<file path="src/rtl/shift_unit_arbiter.sv">
// shift_unit_arbiter: shares one 16-bit shift datapath (SLL/SRL/SRA) between
// port 0 (ALU) and port 1 (load/store byte-lane alignment).
//   - round-robin grant, valid/ready request handshakes
//   - one-entry registered response stage with backpressure (EMPTY/FULL FSM)
//   - optional saturating grant counters, enabled by defining SHIFT_ARB_STATS_EN
//
// Handshake rule: a transfer happens on a rising clk edge where valid and
// ready are both 1. Ready never depends on the same port's valid beyond
// arbitration: req_ready[i] = slot_free & grant[i], and grant only goes to a
// valid port. rsp_valid/rsp_data/rsp_id/rsp_err stay stable until the
// consumer pops with rsp_ready=1.
//
// Request vectors are packed by port: port i uses req_op[2*i +: 2],
// req_data[DATA_W*i +: DATA_W] and req_shamt[SHAMT_W*i +: SHAMT_W].
// dbg_state (0=EMPTY, 1=FULL) and dbg_rr_ptr expose internal state for checkers.
module shift_unit_arbiter #(
    parameter int DATA_W  = 16,
    parameter int SHAMT_W = 4,
    parameter int CNT_W   = 16
) (
    input  logic                   clk,
    input  logic                   rst_n,
    input  logic [1:0]             req_valid,
    output logic [1:0]             req_ready,
    input  logic [3:0]             req_op,
    input  logic [2*DATA_W-1:0]    req_data,
    input  logic [2*SHAMT_W-1:0]   req_shamt,
    output logic                   rsp_valid,
    input  logic                   rsp_ready,
    output logic [DATA_W-1:0]      rsp_data,
    output logic                   rsp_id,
    output logic                   rsp_err,
`ifdef SHIFT_ARB_STATS_EN
    output logic [CNT_W-1:0]       grant_cnt0,
    output logic [CNT_W-1:0]       grant_cnt1,
`endif
    output logic                   dbg_state,
    output logic                   dbg_rr_ptr
);

    // The shifter covers every shift amount exactly once only when the
    // data width is a power of two matching the shift-amount width.
    if (DATA_W != (1 << SHAMT_W) || CNT_W < 1) begin : g_param_check
        $error("shift_unit_arbiter: DATA_W must equal 2**SHAMT_W and CNT_W must be >= 1");
    end

    localparam logic [1:0] OP_SLL = 2'b00;
    localparam logic [1:0] OP_SRL = 2'b01;
    localparam logic [1:0] OP_SRA = 2'b10;

    typedef enum logic {
        EMPTY = 1'b0,
        FULL  = 1'b1
    } state_t;

    state_t              state_q, state_d;
    logic                rr_ptr_q, rr_ptr_d;
    logic [DATA_W-1:0]   rsp_data_q, rsp_data_d;
    logic                rsp_id_q, rsp_id_d;
    logic                rsp_err_q, rsp_err_d;

    logic [1:0]          grant;
    logic                slot_free;
    logic                accept;
    logic                acc_id;
    logic [1:0]          sel_op;
    logic [DATA_W-1:0]   sel_data;
    logic [SHAMT_W-1:0]  sel_shamt;
    logic [DATA_W-1:0]   shift_res;

    // Arbitration: a lone valid request wins; on contention rr_ptr decides.
    // req_ready is forced low while reset is asserted.
    always_comb begin
        grant = req_valid;
        if (req_valid == 2'b11) begin
            grant = rr_ptr_q ? 2'b10 : 2'b01;
        end
        slot_free = (state_q == EMPTY) | rsp_ready;
        req_ready = (rst_n & slot_free) ? grant : 2'b00;
        accept    = |req_ready;
        acc_id    = req_ready[1];
    end

    // Operand mux and shift datapath for whichever port is granted.
    always_comb begin
        sel_op    = acc_id ? req_op[3:2] : req_op[1:0];
        sel_data  = acc_id ? req_data[2*DATA_W-1:DATA_W] : req_data[DATA_W-1:0];
        sel_shamt = acc_id ? req_shamt[2*SHAMT_W-1:SHAMT_W] : req_shamt[SHAMT_W-1:0];
        case (sel_op)
            OP_SLL:  shift_res = sel_data << sel_shamt;
            OP_SRL:  shift_res = sel_data >> sel_shamt;
            OP_SRA:  shift_res = $unsigned($signed(sel_data) >>> sel_shamt);
            default: shift_res = sel_data;
        endcase
    end

    // Next-state for the response slot, round-robin pointer and held result.
    always_comb begin
        state_d    = state_q;
        rr_ptr_d   = rr_ptr_q;
        rsp_data_d = rsp_data_q;
        rsp_id_d   = rsp_id_q;
        rsp_err_d  = rsp_err_q;
        if (accept) begin
            state_d    = FULL;
            rr_ptr_d   = ~acc_id;
            rsp_data_d = shift_res;
            rsp_id_d   = acc_id;
            rsp_err_d  = (sel_op == 2'b11);
        end else if (state_q == FULL && rsp_ready) begin
            state_d = EMPTY;
        end
    end

    // Response slot and pointer registers; reset discards any held result.
    always_ff @(posedge clk or negedge rst_n) begin
        if (!rst_n) begin
            state_q    <= EMPTY;
            rr_ptr_q   <= 1'b0;
            rsp_data_q <= '0;
            rsp_id_q   <= 1'b0;
            rsp_err_q  <= 1'b0;
        end else begin
            state_q    <= state_d;
            rr_ptr_q   <= rr_ptr_d;
            rsp_data_q <= rsp_data_d;
            rsp_id_q   <= rsp_id_d;
            rsp_err_q  <= rsp_err_d;
        end
    end

    assign rsp_valid  = (state_q == FULL);
    assign rsp_data   = rsp_data_q;
    assign rsp_id     = rsp_id_q;
    assign rsp_err    = rsp_err_q;
    assign dbg_state  = state_q;
    assign dbg_rr_ptr = rr_ptr_q;

`ifdef SHIFT_ARB_STATS_EN
    logic [CNT_W-1:0] cnt0_q, cnt0_d;
    logic [CNT_W-1:0] cnt1_q, cnt1_d;

    // Saturating per-port accept counters; they never wrap.
    always_comb begin
        cnt0_d = cnt0_q;
        cnt1_d = cnt1_q;
        if (accept && !acc_id && cnt0_q != {CNT_W{1'b1}}) begin
            cnt0_d = cnt0_q + 1'b1;
        end
        if (accept && acc_id && cnt1_q != {CNT_W{1'b1}}) begin
            cnt1_d = cnt1_q + 1'b1;
        end
    end

    // Counter registers, cleared only by reset.
    always_ff @(posedge clk or negedge rst_n) begin
        if (!rst_n) begin
            cnt0_q <= '0;
            cnt1_q <= '0;
        end else begin
            cnt0_q <= cnt0_d;
            cnt1_q <= cnt1_d;
        end
    end

    assign grant_cnt0 = cnt0_q;
    assign grant_cnt1 = cnt1_q;
`endif

endmodule

</file>
<file path="config.mk">
export PLATFORM = asap7
export DESIGN_NAME = shift_unit_arbiter
export DESIGN_NICKNAME = d
export VERILOG_FILES = /design/src/rtl/shift_unit_arbiter.sv
export SDC_FILE = /design/constraint.sdc
export NUM_CORES = 1
export LEC_CHECK = 0
export BUFFER_PORTS_ARGS = -buffer_cell BUFx2_ASAP7_75t_R
export CORE_MARGIN = 3
export CORE_UTILIZATION = 58
export CORNER = TC
export CTS_CLUSTER_SIZE = 10
export DETAILED_ROUTE_END_ITERATION = 16
export PLACE_DENSITY = 0.79
export SYNTH_ARGS = -nofsm -noshare
export SYNTH_HDL_FRONTEND = slang
export SYNTH_SLANG_ARGS = --single-unit
</file>
<file path="constraint.sdc">
# times in ps, capacitances in fF
create_clock -name clk -period 460 [get_ports clk]
set_input_delay 69 -clock clk [delete_from_list [all_inputs] [get_ports clk]]
set_output_delay 69 -clock clk [all_outputs]
set_load 3 [all_outputs]
</file>
== Yosys cells after proc, flatten, opt, wreduce, memory -nomap -nowiden ==
Cells that the tools add are included.

* Input port bits: 49
* Word-level logic and storage cells: 29
* Output and inout bits: 23
* Register bits after elaboration: 20

* Muxes and demuxes: 9
* Shift-type cells: 3
* Equal/unequal tests: 4
* Bitwise operators: 4
* Reduce and logical (&&, ||, !) cells: 4

{| class="wikitable"
|+ Operator list
! operator !! count
|-
| 16-bit one-hot mux with 3 select lines || 1
|-
| 16-bit two-way mux || 1
|-
| 16-bit by 4-bit left shift with 16-bit output || 1
|-
| 16-bit by 4-bit right shift with 16-bit output || 1
|-
| 16-bit by 4-bit >>> shifter with 16-bit output || 1
|-
| 2-bit two-way mux || 4
|-
| 2-bit == test (second input constant) || 3
|-
| 4-bit two-way mux || 1
|-
| 2-bit by 1-bit == test with 1-bit output (second input constant) || 1
|-
| 2-bit zero test || 1
|-
| 1-bit two-way mux || 2
|-
| 1-bit inverter || 2
|-
| 2-bit nonzero test || 1
|-
| 2-bit OR reduction || 1
|-
| 1-bit bitwise AND || 1
|-
| 1-bit logical AND || 1
|-
| 1-bit OR || 1
|}

== Depth between registers and ports, before layout ==
Gate-level depths: netlist of run 1.

* Depth after elaboration: 7
* Gate-level depth with buffers: 11
* Mapped depth without buffers: 9

== Least setup slack after synthesis of run 1 ==
No wires, ideal clock.

* Path type: reg-to-reg
* Start point: register rr_ptr_q (netlist: dbg_rr_ptr)
* End point: register rsp_data_q[1] (netlist: rsp_data[1])
* Required time: 431.5 ps
* Path buffers: 2
* Clock period less this slack: 376.8 ps
* Data arrival time: 348.3 ps
* Slack: 83.2 ps
* Stages on the path, launching flop included: 11
* Setup time: 28.5 ps
* Path through: DFFASRHQNx1 -> AND2x2 -> OR3x2 -> BUFx3 -> BUFx4f -> AOI21x1 -> AND2x2 -> AND3x1 -> AO221x1 -> AOI221x1 -> AOI22x1

* Cells in the longest elaborated chain, start to end: 6
* Elaborated cells between the ends (all ways): 14
* Classes of those cells: 2 x eq/ne; 3 x shift; 7 x mux; 2 x reduce/logical

{| class="wikitable"
|+ RTL lines
! element !! line !! source
|-
| start: declaration || 57 || <nowiki>logic rr_ptr_q, rr_ptr_d;</nowiki>
|-
| start signal: assignment || 125 || <nowiki>rr_ptr_q <= rr_ptr_d;</nowiki>
|-
| 2-bit two-way mux * || 76 || <nowiki>grant = rr_ptr_q ? 2'b10 : 2'b01;</nowiki>
|-
| 2-bit two-way mux * || 75 || <nowiki>if (req_valid == 2'b11) begin</nowiki>
|-
| 2-bit two-way mux * || 79 || <nowiki>req_ready = (rst_n & slot_free) ? grant : 2'b00;</nowiki>
|-
| 16-bit two-way mux (tied with other cells) || 87 || <nowiki>sel_data = acc_id ? req_data[2*DATA_W-1:DATA_W] : req_data[DATA_W-1:0];</nowiki>
|-
| 16-bit by 4-bit >>> shifter with 16-bit output (tied with other cells) || 92 || <nowiki>OP_SRA: shift_res = $unsigned($signed(sel_data) >>> sel_shamt);</nowiki>
|-
| 16-bit one-hot mux with 3 select lines || 89 || <nowiki>case (sel_op)</nowiki>
|-
| end signal: assignment || 126 || <nowiki>rsp_data_q <= rsp_data_d;</nowiki>
|-
| end: declaration || 58 || <nowiki>logic [DATA_W-1:0] rsp_data_q, rsp_data_d;</nowiki>
|}

Every way passes the cells marked *; elsewhere a longest branch is shown, timed or not.
A chain may end at the register's enable or synchronous reset.

== Worst setup path in the final report of run 1 ==
* Start point: register rr_ptr_q (netlist: dbg_rr_ptr)
* End point: register rsp_data_q[11] (netlist: rsp_data[11])

The elaborated chain is that of the path after synthesis.

==> impl_metrics.prom, run 1 <==
# TYPE chip_impl_metric gauge
chip_impl_info{name="result_of_the_run",value="finished, final reports clean"} 1
chip_impl_metric{name="worst_r2r_path_depth",unit=""} 9
chip_impl_metric{name="grt_start_max_net_pins",unit=""} 33
chip_impl_info{name="yosys_most_used_dff",value="DFFASRHQNx1_ASAP7_75t_R"} 1
chip_impl_metric{name="h_tree_levels",unit=""} 1
chip_impl_metric{name="postSynthCellCount",unit=""} 443
chip_impl_metric{name="synth-compound-area-share",unit="%"} 50.06
chip_impl_metric{name="viasPerCell",unit=""} 8.960
chip_impl_metric{name="dieArea",unit="sq um"} 237.2
chip_impl_metric{name="vias_in_the_first_global_route",unit=""} 4355
chip_impl_info{name="start_kind",value="flip-flop"} 1
chip_impl_metric{name="layout.area.seq",unit="sq um"} 7.582
chip_impl_metric{name="cts-resized-gates",unit=""} 0
chip_impl_metric{name="ys_seq_area_share",unit="%"} 14.79
chip_impl_metric{name="clock-sinks",unit=""} 20
chip_impl_metric{name="switching_power",unit="uW"} 173.4
chip_impl_metric{name="cts_made_buffers",unit=""} 3
chip_impl_metric{name="std_cell_rows",unit=""} 33
chip_impl_metric{name="firstDrtPassIters",unit=""} 4
chip_impl_metric{name="crit_path_max_fanout",unit=""} 21
chip_impl_metric{name="finalSetupViolations",unit=""} 0
chip_impl_metric{name="final.setup_skew",unit="ps"} 6.662
chip_impl_metric{name="post_synth_fa_ha_maj_area_fraction",unit="%"} 0
chip_impl_metric{name="synth_xor_xnor_area_share",unit="%"} 0
chip_impl_metric{name="start_util",unit="%"} 61.59
chip_impl_metric{name="syn_to_final_growth",unit="%"} 12.71
chip_impl_metric{name="antenna_cells",unit=""} 0
chip_impl_metric{name="cts.repair_timing.setup_buffer_count",unit=""} 0
chip_impl_metric{name="route.detailed.wl_per_inst",unit="microns"} 2.678
chip_impl_metric{name="overflow",unit=""} 0
chip_impl_metric{name="fmaxAchievable",unit="MHz"} 2392
chip_impl_metric{name="design.core.area",unit="sq um"} 83.24
chip_impl_metric{name="area_of_the_multi_input_gates",unit="sq um"} 38.80
chip_impl_metric{name="internal_portion_of_total_power",unit="uW"} 207.6
chip_impl_metric{name="worstPathRequired",unit="ps"} 500
chip_impl_metric{name="hold_buffers",unit=""} 0
chip_impl_metric{name="comb_power_share",unit="%"} 69.2
chip_impl_metric{name="maxSlewHeadroom",unit="%"} 59.61
chip_impl_metric{name="grtUsageTotal",unit="%"} 7.277
chip_impl_metric{name="worst_setup_hold_path_clk_slew",unit="ps"} 42
chip_impl_metric{name="standby_leakage_power",unit="uW"} 0.04070
chip_impl_metric{name="max-cap-violations",unit=""} 0
chip_impl_metric{name="netlist_cell_types",unit=""} 38
chip_impl_metric{name="ys_warn_count",unit=""} 1
chip_impl_metric{name="synth-async-reset-ratio",unit="%"} 100.0
chip_impl_metric{name="power-per-cell-area",unit="mW/mm^2"} 6595
chip_impl_metric{name="switching_share",unit="%"} 45.50
chip_impl_metric{name="share_of_power_burned_in_registers",unit="%"} 22.5
chip_impl_metric{name="arrival_worst_endpoint",unit="ps"} 458
chip_impl_metric{name="timing.final.crit_period",unit="ps"} 418.0
chip_impl_metric{name="synthesis.area_per_instance",unit="sq um"} 0.1157
chip_impl_metric{name="totalNegativeSetupSlack",unit="ps"} 0
chip_impl_metric{name="die_height",unit="microns"} 15.40
chip_impl_metric{name="numPortBuffers",unit=""} 71
chip_impl_metric{name="vdd.ir_drop.worst",unit="mV"} 2.007
chip_impl_info{name="cp-end-kind",value="flip-flop"} 1
chip_impl_metric{name="max_stage_delay",unit="ps"} 79
chip_impl_metric{name="report.final.hold_viol_count",unit=""} 0
chip_impl_metric{name="total_power",unit="uW"} 381.0
chip_impl_metric{name="final_max_slew_viol_count",unit=""} 0
chip_impl_metric{name="design.portCount",unit=""} 72
chip_impl_info{name="cts.root.buffer_cell",value="BUFx2_ASAP7_75t_R"} 1
chip_impl_info{name="ys_top_cells_by_count",value="63 x AO21x1_ASAP7_75t_R, 32 x INVx1_ASAP7_75t_R, 30 x BUFx2_ASAP7_75t_R"} 1
chip_impl_metric{name="post-route-drc-count",unit=""} 0
chip_impl_info{name="dominant_combinational_cell_family_by_area_after_synthesis",value="compound AO/OA/AOI/OAI gates"} 1
chip_impl_metric{name="yosys.area_share.simple",unit="%"} 25.63
chip_impl_metric{name="ant_nets",unit=""} 0
chip_impl_metric{name="worstSkewPairLatency",unit="ps"} 51
chip_impl_metric{name="hold-path-cell-count",unit=""} 2
chip_impl_info{name="rsz_0062_raised_after_global_routing",value="no"} 1
chip_impl_metric{name="globalplace.congestion",unit=""} 0.6637
chip_impl_info{name="critPathSlowestCell",value="DFFASRHQNx1_ASAP7_75t_R"} 1
chip_impl_metric{name="synth_largest_type_area_fraction",unit="%"} 14.79
chip_impl_metric{name="first_pass_grt_wire_length",unit="mm"} 2.342
chip_impl_metric{name="initialDrtViolationCount",unit=""} 268
chip_impl_info{name="synthDominantAreaCellType",value="DFFASRHQNx1_ASAP7_75t_R"} 1
chip_impl_metric{name="wire_length_after_detailed_routing",unit="mm"} 1.540
chip_impl_info{name="tritoncts",value="built"} 1
chip_impl_info{name="worstPathCellList",value="NAND2x1 > BUFx3 > AND5x1 > AO21x1 > NOR3x1 > AO21x1 > NAND2x1 > OA211x2 > OA33x2"} 1
chip_impl_info{name="hold_class",value="in -> reg"} 1
chip_impl_info{name="post-synth-top-count-cell",value="AO21x1_ASAP7_75t_R"} 1
chip_impl_metric{name="synth.ff_latch_count",unit=""} 20
chip_impl_metric{name="dieWidth",unit="microns"} 15.40
chip_impl_metric{name="ctsLongestPathBuffers",unit=""} 2
chip_impl_metric{name="clkPwrFrac",unit="%"} 8.3
chip_impl_info{name="synthTopCellsByArea",value="DFFASRHQNx1_ASAP7_75t_R 15%, AO21x1_ASAP7_75t_R 11%, AO221x1_ASAP7_75t_R 7.7%"} 1
chip_impl_metric{name="detailroute.via_count",unit=""} 5152
chip_impl_metric{name="tightestPinTransition",unit="ps"} 129.3
chip_impl_metric{name="dpl_wire_length",unit="mm"} 1.277
chip_impl_metric{name="netlist_area",unit="sq um"} 51.26
chip_impl_metric{name="final_min_period_over_clock_period",unit="%"} 90.87
chip_impl_metric{name="post_layout_net_count",unit=""} 559
chip_impl_info{name="setup.worst_path.class",value="reg -> reg"} 1
chip_impl_metric{name="n_fill_cell",unit=""} 520
chip_impl_metric{name="drive_above_1_share",unit="%"} 39.69
-- cell families after synthesis --
group,count (synthesis)
other cells,1
flops,20
compound gates,209
simple gates,137
buf+inv,76
-- worst paths after layout --
check                                        start                        to  slack, ps
min in group asynchronous                    rst_n  rsp_data[15]$_DFFE_PN0P_         37
min reg2reg                rsp_data[1]$_DFFE_PN0P_   rsp_data[1]$_DFFE_PN0P_         56
max                         dbg_rr_ptr$_DFFE_PN0P_  rsp_data[11]$_DFFE_PN0P_         42
max reg2reg                 dbg_rr_ptr$_DFFE_PN0P_  rsp_data[11]$_DFFE_PN0P_         42
min                                      rsp_ready     dbg_state$_DFFE_PN0P_         25
max in group asynchronous                    rst_n  rsp_data[14]$_DFFE_PN0P_        397
-- layout make-up --
| class | instances | area share (%) |
|---|---|---|
| Multi-Input combinational cell | 346 | 67.15 |
| Tie cell | 20 | 1.514 |
| Timing Repair Buffer | 86 | 11.63 |
| Tap cell | 66 | 3.331 |
| Clock buffer | 4 | 0.6813 |
| Inverter | 33 | 2.574 |
| Sequential cell | 20 | 13.12 |
-- power by group through the flow --
| stage | combinational (uW) | clock, uW | sequential [uW] |
|---|---|---|---|
| 6_report | 264 | 31.7 | 85.6 |
| 5_1_grt | 275 | 32.9 | 86.8 |
| 4_1_cts | 263 | 31.6 | 85.8 |
| 3_5_place_dp | 263 | 0 | 87.8 |
| 3_3_place_gp | 261 | 0 | 87.3 |
| 2_1_floorplan | 209 | 0 | 86.2 |
-- placed cells by master, fill, tap and decap left out, drive strengths merged --
master	n
AND2	24
AND3	26
AND4	22
AND5	7
AO21	64
AO211	1
AO22	5
AO221	27
AO31	5
AO32	6
AOI21	12
AOI211	3
AOI22	4
AOI221	4
BUF	90
DFFASRHQN	20
INV	33
NAND2	13
NAND3	2
NOR2	11
NOR3	1
OA21	21
OA211	26
OA22	7
OA31	9
OA33	4
OAI21	11
OR2	12
OR3	3
OR4	9
OR5	7
TIEHI	20
-- state kept, by name, summed over array words and instances, names as in the netlist --
| name | flops |
|---|---|
| rsp_err | 1 |
| dbg_rr_ptr | 1 |
| dbg_state | 1 |
| rsp_data | 16 |
| rsp_id | 1 |
-- stage by stage --
| stage | hold WS (ps) | utilization [%] | instance area [sq um] | setup WS (ps) | cells |
|---|---|---|---|---|---|
| after floorplan | 47.84 | - | 52.09 | 83.23 | 462 |
| after global placement | 57.19 | 68.94 | 57.39 | 42.65 | 571 |
| after detailed placement | 57.45 | 68.94 | 57.39 | 41.84 | 571 |
| after CTS | 26.21 | 69.42 | 57.78 | 48.45 | 575 |
| after global routing | 24.27 | 69.42 | 57.78 | 33.80 | 575 |
| final | 24.52 | 69.42 | 57.78 | 42.00 | 575 |
-- routing by layer --
metal | up-vias | wire length [microns] | global-route usage, %
M5 | 4 | 70 | 2.199
M4 | 60 | 310 | 3.750
M7 | - | 0 | 0
M3 | 584 | 685 | 13.43
M1 | 1854 | - | -
M2 | 2650 | 470 | 16.09
M6 | 0 | 3 | 0
-- worst max-delay path, delay by kind of cell, from the launching register on --
| family | cells | cell delay, ps |
|---|---|---|
| AND/OR/NAND/NOR | 4 | 152 |
| flip-flops | 1 | 79 |
| AO/OA/AOI/OAI | 4 | 117 |
| buffers and inverters | 1 | 53 |
No activity file was read; power rests on OpenSTA's default activity.
==> inputs of run 2 (changes only) <==
ABC_AREA = 1   (was unset)
BUFFER_PORTS_ARGS = -buffer_cell BUFx4_ASAP7_75t_R   (was -buffer_cell BUFx2_ASAP7_75t_R)
CORE_UTILIZATION = 59   (was 58)
PLACE_DENSITY = 0.8   (was 0.79)
==> impl_metrics.prom, run 2 <==
# TYPE chip_impl_metric gauge
chip_impl_info{name="result_of_the_run",value="finished, final reports clean"} 1
chip_impl_metric{name="vias_in_the_first_global_route",unit=""} 4426
chip_impl_metric{name="final_max_slew_viol_count",unit=""} 0
chip_impl_info{name="cts.root.buffer_cell",value="BUFx2_ASAP7_75t_R"} 1
chip_impl_info{name="setup.worst_path.class",value="reg -> reg"} 1
chip_impl_metric{name="finalSetupViolations",unit=""} 0
chip_impl_metric{name="detailroute.via_count",unit=""} 4692
chip_impl_metric{name="dpl_wire_length",unit="mm"} 1.243
chip_impl_metric{name="netlist_cell_types",unit=""} 26
chip_impl_metric{name="post_layout_net_count",unit=""} 665
chip_impl_metric{name="firstDrtPassIters",unit=""} 4
chip_impl_metric{name="max-cap-violations",unit=""} 0
chip_impl_metric{name="first_pass_grt_wire_length",unit="mm"} 2.243
chip_impl_metric{name="final_core_area_utilization",unit="%"} 73.48
chip_impl_metric{name="final_min_period_over_clock_period",unit="%"} 93.99
chip_impl_info{name="post-synth-top-count-cell",value="NAND2x1_ASAP7_75t_R"} 1
chip_impl_info{name="layout_commonest_cell",value="NAND2x1_ASAP7_75t_R"} 1
chip_impl_metric{name="cts.repair_timing.setup_buffer_count",unit=""} 0
chip_impl_metric{name="report.final.hold_viol_count",unit=""} 0
chip_impl_info{name="tritoncts",value="built"} 1
chip_impl_metric{name="numPortBuffers",unit=""} 71
chip_impl_metric{name="die_height",unit="microns"} 15.65
chip_impl_metric{name="synthesis.area_per_instance",unit="sq um"} 0.1034
chip_impl_metric{name="clock-sinks",unit=""} 20
chip_impl_metric{name="power-per-cell-area",unit="mW/mm^2"} 6390
chip_impl_info{name="layout_common_cells",value="86 x NAND2x1_ASAP7_75t_R, 77 x OAI21x1_ASAP7_75t_R, 75 x NOR2x1_ASAP7_75t_R, 71 x BUFx4_ASAP7_75t_R, 69 x INVx1_ASAP7_75t_R"} 1
chip_impl_metric{name="ant_nets",unit=""} 0
chip_impl_metric{name="clkPwrFrac",unit="%"} 5.2
chip_impl_metric{name="flip_flop_count_of_the_largest_register_all_copies_and_words_added",unit=""} 16
chip_impl_info{name="rsz_0062_raised_after_global_routing",value="no"} 1
chip_impl_metric{name="routedLengthm2",unit="microns"} 456
chip_impl_metric{name="n_fill_cell",unit=""} 527
chip_impl_metric{name="grt_start_max_net_pins",unit=""} 37
chip_impl_metric{name="internal_portion_of_total_power",unit="uW"} 204.5
chip_impl_metric{name="share_of_power_burned_in_registers",unit="%"} 20.8
chip_impl_metric{name="ys_warn_count",unit=""} 1
chip_impl_metric{name="synth_largest_type_area_fraction",unit="%"} 16.33
chip_impl_metric{name="synth-async-reset-ratio",unit="%"} 100.0
chip_impl_metric{name="worst_hold_margin",unit="ps"} 33.89
chip_impl_metric{name="switching_share",unit="%"} 50.64
chip_impl_metric{name="h_tree_levels",unit=""} 1
chip_impl_metric{name="wire_length_after_detailed_routing",unit="mm"} 1.411
chip_impl_metric{name="final_design_area_excluding_fillers",unit="sq um"} 64.84
chip_impl_metric{name="fmaxAchievable",unit="MHz"} 2313
chip_impl_metric{name="std_cell_rows",unit=""} 34
chip_impl_metric{name="syn_to_final_growth",unit="%"} 17.89
chip_impl_metric{name="crit_path_max_fanout",unit=""} 34
chip_impl_metric{name="cts_made_buffers",unit=""} 3
chip_impl_info{name="cp-end-kind",value="flip-flop"} 1
chip_impl_metric{name="netlist_area",unit="sq um"} 55.00
chip_impl_metric{name="viasPerCell",unit=""} 6.880
chip_impl_metric{name="globalplace.congestion",unit=""} 0.6322
chip_impl_metric{name="totalNegativeSetupSlack",unit="ps"} 0
chip_impl_metric{name="maxSlewHeadroom",unit="%"} 63.29
chip_impl_metric{name="worstSkewPairLatency",unit="ps"} 46
chip_impl_metric{name="tightestPinTransition",unit="ps"} 117.5
chip_impl_metric{name="comb_power_share",unit="%"} 74.1
chip_impl_info{name="hold_class",value="in -> reg"} 1
chip_impl_metric{name="cts-resized-gates",unit=""} 0
chip_impl_metric{name="switching_power",unit="uW"} 209.8
chip_impl_metric{name="ys_seq_area_share",unit="%"} 13.79
chip_impl_metric{name="antenna_cells",unit=""} 0
chip_impl_metric{name="initialDrtViolationCount",unit=""} 61
chip_impl_metric{name="grtUsageTotal",unit="%"} 6.911
chip_impl_metric{name="drive_above_1_share",unit="%"} 22.80
chip_impl_info{name="yosys_most_used_dff",value="DFFASRHQNx1_ASAP7_75t_R"} 1
chip_impl_metric{name="overflow",unit=""} 0
chip_impl_metric{name="instance_count_after_placement_with_tap_cells_included",unit=""} 679
chip_impl_metric{name="final.setup_skew",unit="ps"} 3.849
chip_impl_info{name="start_kind",value="flip-flop"} 1
chip_impl_metric{name="ctsLongestPathBuffers",unit=""} 2
chip_impl_metric{name="arrival_worst_endpoint",unit="ps"} 475
chip_impl_metric{name="worst_setup_hold_path_clk_slew",unit="ps"} 32
chip_impl_info{name="synthTopCellsByArea",value="OAI21x1_ASAP7_75t_R 16%, AOI21x1_ASAP7_75t_R 14%, DFFASRHQNx1_ASAP7_75t_R 14%"} 1
chip_impl_info{name="synthDominantAreaCellType",value="OAI21x1_ASAP7_75t_R"} 1
chip_impl_metric{name="post-route-drc-count",unit=""} 0
chip_impl_metric{name="worstPathRequired",unit="ps"} 502
chip_impl_info{name="ys_top_cells_by_count",value="86 x NAND2x1_ASAP7_75t_R, 77 x OAI21x1_ASAP7_75t_R, 75 x NOR2x1_ASAP7_75t_R"} 1
chip_impl_metric{name="synth.ff_latch_count",unit=""} 20
chip_impl_metric{name="vdd.ir_drop.worst",unit="mV"} 2.376
chip_impl_metric{name="dieWidth",unit="microns"} 15.65
chip_impl_metric{name="route.detailed.wl_per_inst",unit="microns"} 2.069
chip_impl_metric{name="postSynthCellCount",unit=""} 532
chip_impl_metric{name="detailed_place.area",unit="sq um"} 64.62
chip_impl_metric{name="timing.final.crit_period",unit="ps"} 432.3
chip_impl_metric{name="m3_wirelength",unit="microns"} 674
chip_impl_metric{name="fin_cells",unit=""} 682
chip_impl_metric{name="design.core.area",unit="sq um"} 88.24
chip_impl_metric{name="design.portCount",unit=""} 72
chip_impl_metric{name="start_util",unit="%"} 62.33
chip_impl_metric{name="standby_leakage_power",unit="uW"} 0.04627
chip_impl_metric{name="hold_buffers",unit=""} 0
chip_impl_metric{name="routed-wl-m4",unit="microns"} 217
chip_impl_metric{name="dieArea",unit="sq um"} 245.0
[run 2: metal layers]
layer  global-route usage, %  part of all wire [%]  vias up
M1                         -                     -     1866
M2                     14.67                    32     2450
M3                     13.68                    48      320
M4                     3.225                    15       56
M5                     1.897                   4.5        0
M6                         0                     0        0
M7                         0                     0        -
[run 2: logic make-up (layout without fill, tap and decap cells)]
kind of cell / count (synthesis) / count (layout) / synth area share [%]
buffers and inverters: 103 / 166 / 10.15
flip-flops: 20 / 20 / 13.79
other: 1 / 20 / 0.07953
AO/OA/AOI/OAI: 196 / 196 / 40.14
XOR/XNOR: 1 / 1 / 0.2916
AND/OR/NAND/NOR: 211 / 211 / 35.55
[run 2: path summary, 6_finish.rpt]
check	startpoint	endpoint	slack, ps	cells past startpoint
worst max-delay path	dbg_rr_ptr$_DFFE_PN0P_	rsp_data[12]$_DFFE_PN0P_	28	13
worst min-delay path	rsp_ready	dbg_state$_DFFE_PN0P_	34	2
worst max register to register	dbg_rr_ptr$_DFFE_PN0P_	rsp_data[12]$_DFFE_PN0P_	28	13
worst min register to register	dbg_state$_DFFE_PN0P_	dbg_state$_DFFE_PN0P_	63	1
max in group asynchronous	rst_n	rsp_data[15]$_DFFE_PN0P_	393	2
min in group asynchronous	rst_n	rsp_data[2]$_DFFE_PN0P_	45	2
[run 2: critical path: stages, from the launching register on]
cell and delay (ps):
DFFASRHQNx1_ASAP7_75t_R 75, INVx2_ASAP7_75t_R 16, OAI21x1_ASAP7_75t_R 37, NOR2x2_ASAP7_75t_R 40
BUFx6f_ASAP7_75t_R 39, NAND2x1_ASAP7_75t_R 19, OAI21x1_ASAP7_75t_R 20, BUFx6f_ASAP7_75t_R 39
NAND2x1_ASAP7_75t_R 46, AOI21x1_ASAP7_75t_R 20, AOI211x1_ASAP7_75t_R 22, OAI21x1_ASAP7_75t_R 16
NOR2x1_ASAP7_75t_R 14, AOI21x1_ASAP7_75t_R 10
[run 2: layout make-up]
type / count / area, sq um / share of cell area, %
multi-input cells: 408 / 41.79 / 64.45
repair buffers: 87 / 8.938 / 13.78
flip-flops and latches: 20 / 7.582 / 11.69
inverters: 76 / 3.455 / 5.329
well taps: 68 / 1.983 / 3.058
tie cells: 20 / 0.8748 / 1.349
clock buffers: 3 / 0.2187 / 0.3373
[run 2: per-stage QoR]
step / setup slack [ps] / power [uW]
final: 27.67 / 414.3
after global routing: 12.38 / 432.9
after CTS: 33.99 / 416.4
after detailed placement: 22.41 / 396.1
after global placement: 27.99 / 392.8
after floorplan: 67.05 / 321.0
[run 2: power groups by stage]
stage               combinational, uW  sequential (uW)  clock, uW
floorplan                         235             86.2          0
global placement                  305             87.4          0
detailed placement                308             88.0          0
CTS                               308             86.3       21.6
global route                      322             87.4       23.1
finish                            307             86.1       21.4
==> inputs of run 3 (changes only) <==
ABC_AREA = unset   (was 1)
CORE_UTILIZATION = 58   (was 59)
PLACE_DENSITY = 0.79   (was 0.8)
==> impl_metrics.prom, run 3 (synthesis gave the netlist of run 1 again) <==
# TYPE chip_impl_metric gauge
chip_impl_metric{name="max_stage_delay",unit="ps"} 88
chip_impl_metric{name="ctsLongestPathBuffers",unit=""} 2
chip_impl_metric{name="design.portCount",unit=""} 72
chip_impl_metric{name="overflow",unit=""} 0
chip_impl_metric{name="h_tree_levels",unit=""} 1
chip_impl_metric{name="maxSlewHeadroom",unit="%"} 67.71
chip_impl_metric{name="globalplace.congestion",unit=""} 0.6625
chip_impl_metric{name="share_of_power_burned_in_registers",unit="%"} 21.9
chip_impl_metric{name="detailroute.via_count",unit=""} 5271
chip_impl_info{name="cts.root.buffer_cell",value="BUFx2_ASAP7_75t_R"} 1
chip_impl_metric{name="post_layout_net_count",unit=""} 566
chip_impl_info{name="worstPathCellList",value="OA21x2 > BUFx3 > AO31x2 > AO221x1 > NAND2x1 > AND2x2 > AO221x1 > AO21x1 > OA22x2"} 1
chip_impl_info{name="cp-end-kind",value="flip-flop"} 1
chip_impl_metric{name="initialDrtViolationCount",unit=""} 222
chip_impl_info{name="tritoncts",value="built"} 1
chip_impl_info{name="layout_commonest_cell",value="BUFx4_ASAP7_75t_R"} 1
chip_impl_metric{name="final.setup_skew",unit="ps"} 6.322
chip_impl_info{name="rsz_0062_raised_after_global_routing",value="no"} 1
chip_impl_info{name="result_of_the_run",value="finished, final reports clean"} 1
chip_impl_metric{name="die_height",unit="microns"} 15.40
chip_impl_metric{name="switching_power",unit="uW"} 174.9
chip_impl_metric{name="max-cap-violations",unit=""} 0
chip_impl_metric{name="dieWidth",unit="microns"} 15.40
chip_impl_info{name="setup.worst_path.class",value="reg -> reg"} 1
chip_impl_metric{name="antenna_cells",unit=""} 0
chip_impl_metric{name="flip_flop_count_of_the_largest_register_all_copies_and_words_added",unit=""} 16
chip_impl_metric{name="start_util",unit="%"} 61.59
chip_impl_metric{name="comb_power_share",unit="%"} 71.6
chip_impl_info{name="layout_common_cells",value="71 x BUFx4_ASAP7_75t_R, 63 x AO21x1_ASAP7_75t_R, 32 x INVx1_ASAP7_75t_R, 27 x AO221x1_ASAP7_75t_R"} 1
chip_impl_metric{name="hold_buffers",unit=""} 0
chip_impl_info{name="critPathSlowestCell",value="DFFASRHQNx1_ASAP7_75t_R"} 1
chip_impl_metric{name="timing.final.crit_period",unit="ps"} 427.0
chip_impl_metric{name="finalSetupViolations",unit=""} 0
chip_impl_metric{name="report.final.hold_viol_count",unit=""} 0
chip_impl_metric{name="vias_in_the_first_global_route",unit=""} 4374
chip_impl_metric{name="numPortBuffers",unit=""} 71
chip_impl_metric{name="internal_portion_of_total_power",unit="uW"} 219.4
chip_impl_metric{name="dpl_wire_length",unit="mm"} 1.318
chip_impl_metric{name="arrival_worst_endpoint",unit="ps"} 461
chip_impl_metric{name="dieArea",unit="sq um"} 237.2
chip_impl_metric{name="tightestPinTransition",unit="ps"} 103.3
chip_impl_metric{name="design.core.area",unit="sq um"} 83.24
chip_impl_metric{name="syn_to_final_growth",unit="%"} 17.52
chip_impl_metric{name="worstSkewPairLatency",unit="ps"} 51
chip_impl_metric{name="clock-sinks",unit=""} 20
chip_impl_metric{name="wire_length_after_detailed_routing",unit="mm"} 1.589
chip_impl_metric{name="final_core_area_utilization",unit="%"} 72.38
chip_impl_info{name="hold_class",value="in -> async"} 1
chip_impl_metric{name="firstDrtPassIters",unit=""} 4
chip_impl_metric{name="vdd.ir_drop.worst",unit="mV"} 2.398
chip_impl_metric{name="viasPerCell",unit=""} 9.057
chip_impl_metric{name="grt_start_max_net_pins",unit=""} 31
chip_impl_metric{name="power-per-cell-area",unit="mW/mm^2"} 6545
chip_impl_metric{name="route.detailed.wl_per_inst",unit="microns"} 2.730
chip_impl_info{name="start_kind",value="flip-flop"} 1
chip_impl_metric{name="worst_setup_hold_path_clk_slew",unit="ps"} 43
chip_impl_metric{name="final_min_period_over_clock_period",unit="%"} 92.83
chip_impl_metric{name="drive_above_1_share",unit="%"} 40.50
chip_impl_metric{name="final_max_slew_viol_count",unit=""} 0
chip_impl_info{name="critical-path-top-cell-by-count",value="AO221x1_ASAP7_75t_R"} 1
chip_impl_metric{name="cts.repair_timing.setup_buffer_count",unit=""} 0
chip_impl_metric{name="std_cell_rows",unit=""} 33
chip_impl_metric{name="ant_nets",unit=""} 0
chip_impl_metric{name="standby_leakage_power",unit="uW"} 0.04486
chip_impl_metric{name="worstPathRequired",unit="ps"} 494
chip_impl_metric{name="totalNegativeSetupSlack",unit="ps"} 0
chip_impl_metric{name="grtUsageTotal",unit="%"} 7.610
chip_impl_metric{name="post-route-drc-count",unit=""} 0
chip_impl_metric{name="first_pass_grt_wire_length",unit="mm"} 2.425
chip_impl_metric{name="clkPwrFrac",unit="%"} 6.5
chip_impl_metric{name="crit_path_max_fanout",unit=""} 25
chip_impl_metric{name="cts_made_buffers",unit=""} 3
chip_impl_metric{name="cts-resized-gates",unit=""} 0
chip_impl_metric{name="fmaxAchievable",unit="MHz"} 2342
chip_impl_metric{name="switching_share",unit="%"} 44.35
run 3: cell types whose count changed in the layout (fill, tap and decap cells not counted), sizes merged, moves of 8 or more:
cell	delta
OR3	-8
OAI21	-66
NOR2	-65
OR2	+12
AOI21	-53
AO21	+34
OA31	+9
AND3	+22
OA211	+24
OR4	+9
INV	-42
AND4	+22
AO221	+27
NAND2	-77
run 3: worst max-delay path: cells and delay by family (launching register included):
family                 cells  cell delay (ps)
AOI/OAI and AO/OA          6              198
buffers and inverters      1               43
DFF                        1               88
and+or+nand+nor            2               77
run 3: power by group through the flow:
stage / clock [uW] / combinational (uW) / sequential [uW]
2_1_floorplan: 0 / 209 / 86.2
3_3_place_gp: 0 / 279 / 87.7
3_5_place_dp: 0 / 281 / 88.3
4_1_cts: 25.5 / 281 / 86.5
5_1_grt: 27.0 / 294 / 87.5
6_report: 25.8 / 282 / 86.3
run 3: final timing paths:
kind | slack (ps) | endpoint | startpoint | cells past startpoint
max reg2reg | 33 | rsp_data[12]$_DFFE_PN0P_ | dbg_state$_DFFE_PN0P_ | 9
min | 5 | dbg_rr_ptr$_DFFE_PN0P_ | rst_n | 1
max in group asynchronous | 396 | rsp_data[12]$_DFFE_PN0P_ | rst_n | 2
min in group clk | 28 | dbg_state$_DFFE_PN0P_ | rsp_ready | 2
min reg2reg | 56 | rsp_id$_DFFE_PN0P_ | rsp_id$_DFFE_PN0P_ | 1
max | 33 | rsp_data[12]$_DFFE_PN0P_ | dbg_state$_DFFE_PN0P_ | 9
run 3: layout make-up:
| class | instances | area, sq um |
|---|---|---|
| multi-input cells | 346 | 38.80 |
| fillers | 483 | 22.99 |
| repair buffers | 93 | 9.287 |
| flip-flops and latches | 20 | 7.582 |
| well taps | 66 | 1.925 |
| inverters | 33 | 1.487 |
| tie cells | 20 | 0.8748 |
| clock buffers | 3 | 0.2187 |
| clock inverters | 1 | 0.07290 |
run 3: metal layers:
| layer | wire length, microns | global-route usage (%) | vias up | share of wire [%] |
|---|---|---|---|---|
| M2 | 485 | 16.76 | 2698 | 31 |
| M1 | - | - | 1868 | - |
| M4 | 322 | 3.782 | 67 | 20 |
| M6 | 0 | 0 | 2 | 0 |
| M7 | 0 | 0 | - | 0 |
| M3 | 725 | 14.55 | 634 | 46 |
| M5 | 56 | 1.838 | 2 | 3.5 |
run 3: through the flow:
stage	hold slack, ps	setup WS, ps	instances	instance area [sq um]	power [uW]
floorplan	47.84	83.23	462	52.09	294.9
finish	4.511	32.97	582	60.24	394.3
CTS	6.123	44.49	582	60.24	393.4
detailed placement	57.61	32.87	578	59.95	369.2
global route	3.600	28.99	582	60.24	408.1
global placement	57.57	39.41	578	59.95	366.7
